===== src/rtl/tipi_pi_nib_master.sv =====
// tipi_pi_nib_master: Pi-side initiator for the TIPI 4-bit nibble bus.
// Ports:
//   clk, r_reset            - system clock, synchronous active-high reset
//   req_valid/ready/write/reg/data - single register request (RD/RC write, TD/TC read)
//   rsp_valid/data/err      - one-cycle completion pulse with read data or write echo
//   r_clk, r_nibrst         - nibble bus clock and nibble-counter reset strobe
//   r_nib_o/r_nib_oe/r_nib_i - shared nibble bus (drive value, drive enable, sampled value)
//   busy                    - inverse of req_ready
module tipi_pi_nib_master #(
  parameter int CLK_DIV   = 4,
  parameter int MAX_TRIES = 8
) (
  input  logic       clk,
  input  logic       r_reset,
  input  logic       req_valid,
  output logic       req_ready,
  input  logic       req_write,
  input  logic [1:0] req_reg,
  input  logic [7:0] req_data,
  output logic       rsp_valid,
  output logic [7:0] rsp_data,
  output logic       rsp_err,
  output logic       r_clk,
  output logic       r_nibrst,
  output logic [3:0] r_nib_o,
  output logic       r_nib_oe,
  input  logic [3:0] r_nib_i,
  output logic       busy
);
  typedef enum logic [2:0] {IDLE, NRST, CMD, TURN, HI, LO, CHECK, DONE} state_t;
  state_t state, next;
  logic [8:0] div;
  logic [3:0] tries;
  logic [7:0] smp, prev, res, wdata;
  logic [1:0] rg;
  logic wr, res_err, phase_end, hi_half, legal, settle;
  assign phase_end = div == 9'(2 * CLK_DIV - 1);
  assign hi_half = div >= 9'(CLK_DIV);
  assign legal = req_write ? ~req_reg[1] : req_reg[1];
  // a read settles once two consecutive attempts agree or the attempt budget is spent
  assign settle = tries != 4'd0 && (smp == prev || tries == 4'(MAX_TRIES - 1));
  assign req_ready = state == IDLE;
  assign busy = ~req_ready;
  always_ff @(posedge clk)
    state <= r_reset ? IDLE : next;
  always_comb begin
    next = state;
    r_clk = 1'b0;
    r_nibrst = 1'b0;
    r_nib_o = 4'd0;
    r_nib_oe = 1'b0;
    case (state)
      IDLE: next = req_valid ? (legal ? NRST : DONE) : IDLE;
      NRST: begin
        r_nibrst = 1'b1;
        next = phase_end ? CMD : NRST;
      end
      CMD: begin
        r_clk = hi_half;
        r_nib_oe = 1'b1;
        r_nib_o = {wr, 1'b0, rg};
        next = phase_end ? (wr ? HI : TURN) : CMD;
      end
      TURN: begin
        r_clk = hi_half;
        next = phase_end ? HI : TURN;
      end
      HI: begin
        r_clk = hi_half;
        r_nib_oe = wr;
        r_nib_o = wr ? wdata[7:4] : 4'd0;
        next = phase_end ? LO : HI;
      end
      LO: begin
        r_clk = hi_half;
        r_nib_oe = wr;
        r_nib_o = wr ? wdata[3:0] : 4'd0;
        next = phase_end ? (wr ? DONE : CHECK) : LO;
      end
      CHECK: next = settle ? DONE : NRST;
      DONE: next = IDLE;
      default: next = IDLE;
    endcase
  end
  always_ff @(posedge clk) begin
    if (r_reset) begin
      div <= '0;
      tries <= '0;
      smp <= '0;
      prev <= '0;
      res <= '0;
      res_err <= 1'b0;
      wr <= 1'b0;
      rg <= '0;
      wdata <= '0;
      rsp_valid <= 1'b0;
      rsp_data <= '0;
      rsp_err <= 1'b0;
    end else begin
      rsp_valid <= state == DONE;
      if (state == DONE) begin
        rsp_data <= res;
        rsp_err <= res_err;
      end
      div <= (state inside {NRST, CMD, TURN, HI, LO}) && !phase_end ? div + 9'd1 : 9'd0;
      if (state == IDLE && req_valid) begin
        wr <= req_write;
        rg <= req_reg;
        wdata <= req_data;
        res <= req_data;
        res_err <= ~legal;
        tries <= '0;
      end
      if (state == HI && phase_end) smp[7:4] <= r_nib_i;
      if (state == LO && phase_end) smp[3:0] <= r_nib_i;
      if (state == CHECK) begin
        if (settle) begin
          res <= smp;
          res_err <= smp != prev;
        end else begin
          prev <= smp;
          tries <= tries + 4'd1;
        end
      end
    end
  end
endmodule


===== config.mk =====
export PLATFORM = ihp-sg13g2
export DESIGN_NAME = tipi_pi_nib_master
export DESIGN_NICKNAME = d
export VERILOG_FILES = /design/src/rtl/tipi_pi_nib_master.sv
export SDC_FILE = /design/constraint.sdc
export NUM_CORES = 1
export LEC_CHECK = 0
export ABC_CLOCK_PERIOD_IN_PS = 1400
export BUFFER_PORTS_ARGS = -buffer_cell sg13g2_buf_2
export CAP_MARGIN = 20
export CELL_PAD_IN_SITES_DETAIL_PLACEMENT = 1
export CELL_PAD_IN_SITES_GLOBAL_PLACEMENT = 1
export CORE_UTILIZATION = 35
export DETAILED_ROUTE_END_ITERATION = 10
export PLACE_DENSITY = 0.67
export SYNTH_ARGS = -nofsm -noshare
export SYNTH_HDL_FRONTEND = slang
export SYNTH_SLANG_ARGS = --single-unit

===== constraint.sdc =====
create_clock -name clk -period 1.4 [get_ports clk]
set_clock_uncertainty 0.2 [all_clocks]
set_input_delay 0.14 -clock clk [delete_from_list [all_inputs] [get_ports clk]]
set_output_delay 0.14 -clock clk [all_outputs]
set_load 0.005 [all_outputs]

* After elaboration in Yosys (flattened, before gate mapping)
Index checks and enable logic that the tools add are counted.
Operators by class: $add $sub $neg 2, $mul 0, div/mod/pow operators 0, magnitude comparators 1, equal/unequal tests 11, shift-type cells 0, multiplexer cells 27, bitwise logic cells 5, reduce and logical (&&, ||, !) cells 14
Operator list (number):
- 8-bit 2-to-1 mux | 3
- 3-bit one-hot mux with 8 select lines | 1
- 4-bit 2-to-1 mux | 5
- 3-bit 2-to-1 mux | 6
- 3-bit == test (second input constant) | 4
- 4-bit one-hot mux with 3 select lines | 1
- 9-bit by 1-bit adder with 9-bit output (second input constant) | 1
- 9-bit by 3-bit == test with 1-bit output (second input constant) | 1
- 9-bit by 3-bit >= comparator with 1-bit output (second input constant) | 1
- 8-bit == test | 1
- 1-bit 2-to-1 mux | 8
- 8-bit != test | 1
- 3-bit by 2-bit == test with 1-bit output (second input constant) | 2
- 1-bit logical AND | 5
- 1-bit inverter | 5
- 5-bit nonzero test | 1
- 4-bit by 1-bit adder with 4-bit output (second input constant) | 1
- 4-bit by 3-bit == test with 1-bit output (second input constant) | 1
- 2-bit 2-to-1 mux | 2
- 4-bit nonzero test | 1
- 2-bit OR reduction | 2
- 4-bit OR reduction | 1
- 3-bit by 1-bit == test with 1-bit output (second input constant) | 1
- 3-bit logical NOT | 1
- 4 further kinds | 4
Storage, ports and cells: bits in registers 62, bits in latches 0, memory bits (writable) 0, ROM bits 0, input bits 18, output and inout port bits 19, word-level logic and storage cells 74, memories kept 0

* Depth between registers and ports, before layout
word-level depth 6, depth in mapped cells 8

* Worst setup path after synthesis
OpenSTA, ideal clock, no wires.
kind reg-to-reg, from reg div[3], to reg smp[0], setup time 0.116 ns, arrival time 1.164 ns, path slack -0.081 ns, cell stages (with the launch flop) 6, path buffers 0, period minus slack after synthesis 1.481 ns, cells stage by stage dfrbpq_1 -> or4_1 -> nor4_2 -> nand3_1 -> mux2_1 -> and2_1
Between the ends: longest elaborated chain between the ends 2
RTL lines:
- start, declared | RTL line 32 | logic [8:0] div;
- start signal, assigned | RTL line 105 | div <= (state inside {NRST, CMD, TURN, HI, LO}) && !phase_end ? div + 9'd1 : 9'd0;
- 9-bit by 3-bit == test with 1-bit output | RTL line 37 | assign phase_end = div == 9'(2 * CLK_DIV - 1);
- 1-bit logical AND | RTL line 115 | if (state == LO && phase_end) smp[3:0] <= r_nib_i;
- end signal, assigned | RTL line 115
- end, declared | RTL line 34 | logic [7:0] smp, prev, res, wdata;
No other way between the ends. A chain may end at the register's enable or synchronous reset.

* Worst setup path in the final report
from reg state[1], to out r_nib_o[0]
Between the ends: longest elaborated chain between the ends 2, elaborated cells on any way between the ends 4, classes of those cells eq/ne: 3; mux: 1
RTL lines:
- start, declared | RTL line 31 | state_t state, next;
- start signal, assigned | RTL line 45 | state <= r_reset ? IDLE : next;
- 3-bit == test or 3-bit by 2-bit == test with 1-bit output (tied branches) | RTL line 52 | case (state)
- 4-bit one-hot mux with 3 select lines * | RTL line 52
- end, declared | RTL line 25 | output logic [3:0] r_nib_o,
Every way passes the cells marked *; elsewhere a longest branch is shown, timed or not.

==> flow_metrics.py <==
metrics = {
    "clock_tree": {
        "cts_tree": "done",
        "clock_sinks": 62,
        "clk_pin_slew_worst_paths_ns": 0.03,
        "htreeDepth": 4,
        "numCtsBuffers": 17,
        "cts-root-buf": "buf_4",
        "clockBufferDepth": 2,
        "clock_latency_ns": 0.33,
    },
    "global_routing": {
        "antenna_found_initial": 0,
        "grt_usage_pct": 6.60,
        "grt_max_degree": 17,
        "grt_pass1_vias": 3019,
        "grt_overflow": 0,
        "grt_pass1_wl_mm": 19.6,
    },
    "floorplanning": {
        "initial_core_util_pct": 36.2,
        "num_tap_cells": 0,
        "num_rows": 33,
        "die_area_sq_um": 26800,
        "die_h_um": 164,
        "die_x_um": 164,
        "io_pins": 37,
        "core_area_sq_um": 16000,
    },
    "logic_synthesis": {
        "syn_inst": 344,
        "ys_seq_area_share_pct": 52.4,
        "synthFlopType": "dfrbpq_1",
        "synth.ff_latch_count": 62,
        "synth_top_area_share_pct": 52.4,
        "yosys_warnings": 1,
        "synth_common_cells": "65 x nand2_1, 62 x dfrbpq_1, 46 x a21oi_1",
        "syn-cell-area_sq_um": 5790,
        "synth_top_area_cell": "dfrbpq_1",
        "synth_area_per_cell_sq_um": 16.8,
        "ys_types": 28,
        "synth_area_leaders": "dfrbpq_1 52%, nand2_1 8.1%, a21oi_1 7.2%, mux2_1 6.9%, xor2_1 3.3%",
        "yosys.cell_count.top_type": "nand2_1",
    },
    "drt": {
        "wl_per_cell_um": 23.2,
        "num_vias": 2860,
        "routed_wl_mm": 12.7,
        "drtAntennaViolNets": 0,
        "drt_first_iter_violations": 106,
        "via_per_inst": 5.21,
        "drc": 0,
        "firstDrtPassIters": 4,
    },
    "placement": {
        "dp_hpwl_mm": 9.09,
        "pre_cts_ws_ns": -0.0434,
        "gp_congestion": 0.456,
        "dpl-instance-area_sq_um": 6860,
        "io_buffers": 36,
    },
    "job": {
        "max_cap_violations": 0,
    },
    "setup_path": {
        "r2r-end": "res_err$_SDFF_PP0_",
        "critPathArrivalTime_ns": 1.13,
        "worstPathCellList": "buf_8, nor2_2, buf_8, nand2_2, buf_2, o21ai_1, buf_2",
        "endpoint": "r_nib_o[0]",
        "r2r_setup_slack_ns": 0,
        "path_depth": 7,
        "worst-path-buf-inv": 4,
        "worst-path-max-fanout": 7,
        "path_delay_family": "buffers and inverters",
        "r2r_cells": 6,
        "startpoint_type": "flop",
        "critPathSlowestCell": "dfrbpq_2",
        "r2r-start": "state[2]$_SDFF_PP0_",
        "critPathMaxStageDelay_ns": 0.20,
        "cp.required_ns": 1.06,
        "cp-startpoint": "state[1]$_SDFF_PP0_",
        "end_kind": "primary output",
        "critPathKind": "reg -> out",
    },
    "sta": {
        "period_share_pct": 105,
        "rsz0062_at_grt": "yes",
        "slew_headroom_pct": 88.6,
        "fin_crit_ns": 1.47,
        "worstMarginPinSlew_ns": 0.286,
        "drv_fanout": 1,
        "timing.final.max_slew_violations": 0,
        "setup_slack_ns": -0.0654,
        "hold_violations": 0,
        "setup_viol": 4,
        "finalSetupTns_ns": -0.155,
        "fmax_mhz": 682,
    },
    "cells_and_area": {
        "fin_util_pct": 50.8,
        "fillCellCount": 1090,
        "drive_gt1_share_pct": 22.4,
        "final_area_sq_um": 8120,
        "finalNetCount": 554,
        "syn_to_final_growth_pct": 40.2,
        "register_area_sq_um": 3060,
        "multi_input_area_sq_um": 2670,
        "antennaDiodeCount": 0,
    },
    "run_status": {
        "violations": "max-fanout violations, negative setup slack",
        "status": "finished with violations",
    },
    "pwr": {
        "p_per_area_nw_per_um2": 553,
        "ir_drop_mv": 8.27,
        "leakagePower_uw": 0.488,
        "power_uw": 4490,
    },
    "min_path": {
        "hp-start": "res_err$_SDFF_PP0_",
        "hp-class": "reg -> reg",
    },
}
[per-layer routing]
layer,routed length (um),track usage [%],part of all wire (%)
Metal2,7230,17.0,57
Metal3,5330,10.1,42
Metal4,168,0.103,1.3
Metal5,6,0,0.047
[placed cells by master (no fill, tap or decap), drive strengths merged, types with 13 or more instances in the layout]
cell type and instances:
mux2 22, dlygate4sd3 17, nor2b 17, dfrbpq 62, nor2 24, tiehi 62
nand2 65, xor2 13, buf 142, a21oi 46
[tightest hold or removal path: stages, from the launching register on]
cell      delay (ns)
dfrbpq_1        0.18
nand2_1         0.03
a21oi_1         0.05
[worst min-delay path by stage]
stage                               endpoint  slack [ns]  cells past startpoint
floorplan                 rg[0]$_SDFFE_PP0P_        0.05                      2
global placement        rsp_err$_SDFFE_PP0P_        0.08                      2
detailed placement      rsp_err$_SDFFE_PP0P_        0.08                      2
CTS                     rsp_err$_SDFFE_PP0P_         0.1                      2
global route        rsp_data[6]$_SDFFE_PP0P_        0.11                      2
finish                  rsp_err$_SDFFE_PP0P_        0.09                      2
[registers in the layout, summed over array words and instances, names as in the netlist]
name       cells
res            8
res_err        1
tries          4
rsp_data       8
div            9
wr             1
state          3
rsp_err        1
smp            8
rsp_valid      1
wdata          8
rg             2
prev           8
[stage by stage]
| step | std cells | hold slack [ns] |
|---|---|---|
| after floorplan | 405 | 0.0458 |
| after global placement | 475 | 0.0788 |
| after detailed placement | 475 | 0.0818 |
| after CTS | 535 | 0.0967 |
| after global routing | 549 | 0.110 |
| final | 549 | 0.0925 |
[power breakdown]
part | switching [uW] | internal (uW)
registers | 29.1 | 2490
clock network | 545 | 968
logic | 238 | 223
[area by class of cell]
class	instances	share of cell area, %
tie	62	5.54
timing repair buffer	129	16.9
inverter	9	0.782
clock buffer	30	5.99
sequential	62	37.7
clock inverter	2	0.134
multi-input combinational	255	32.9
[logic make-up after synthesis]
logic type,count (synthesis),synth area share [%]
and+or+nand+nor,152,22.6
other,1,0.125
AOI/OAI and AO/OA,63,10.4
DFF,62,52.4
xor gates and xnor gates,18,4.51
buffers and inverters,26,3.01
muxes,22,6.89
[timing repair]
item | CTS | global route
setup buffers | 11 | 20
gates resized for setup | 28 | 37
cloned | 0 | 0
endpoints found under the setup margin | 25 | 38
hold buffers | 17 | 0
hold endpoints to repair | 34 | 0
pin swaps | 8 | 21
No activity file was read; power rests on OpenSTA's default activity.
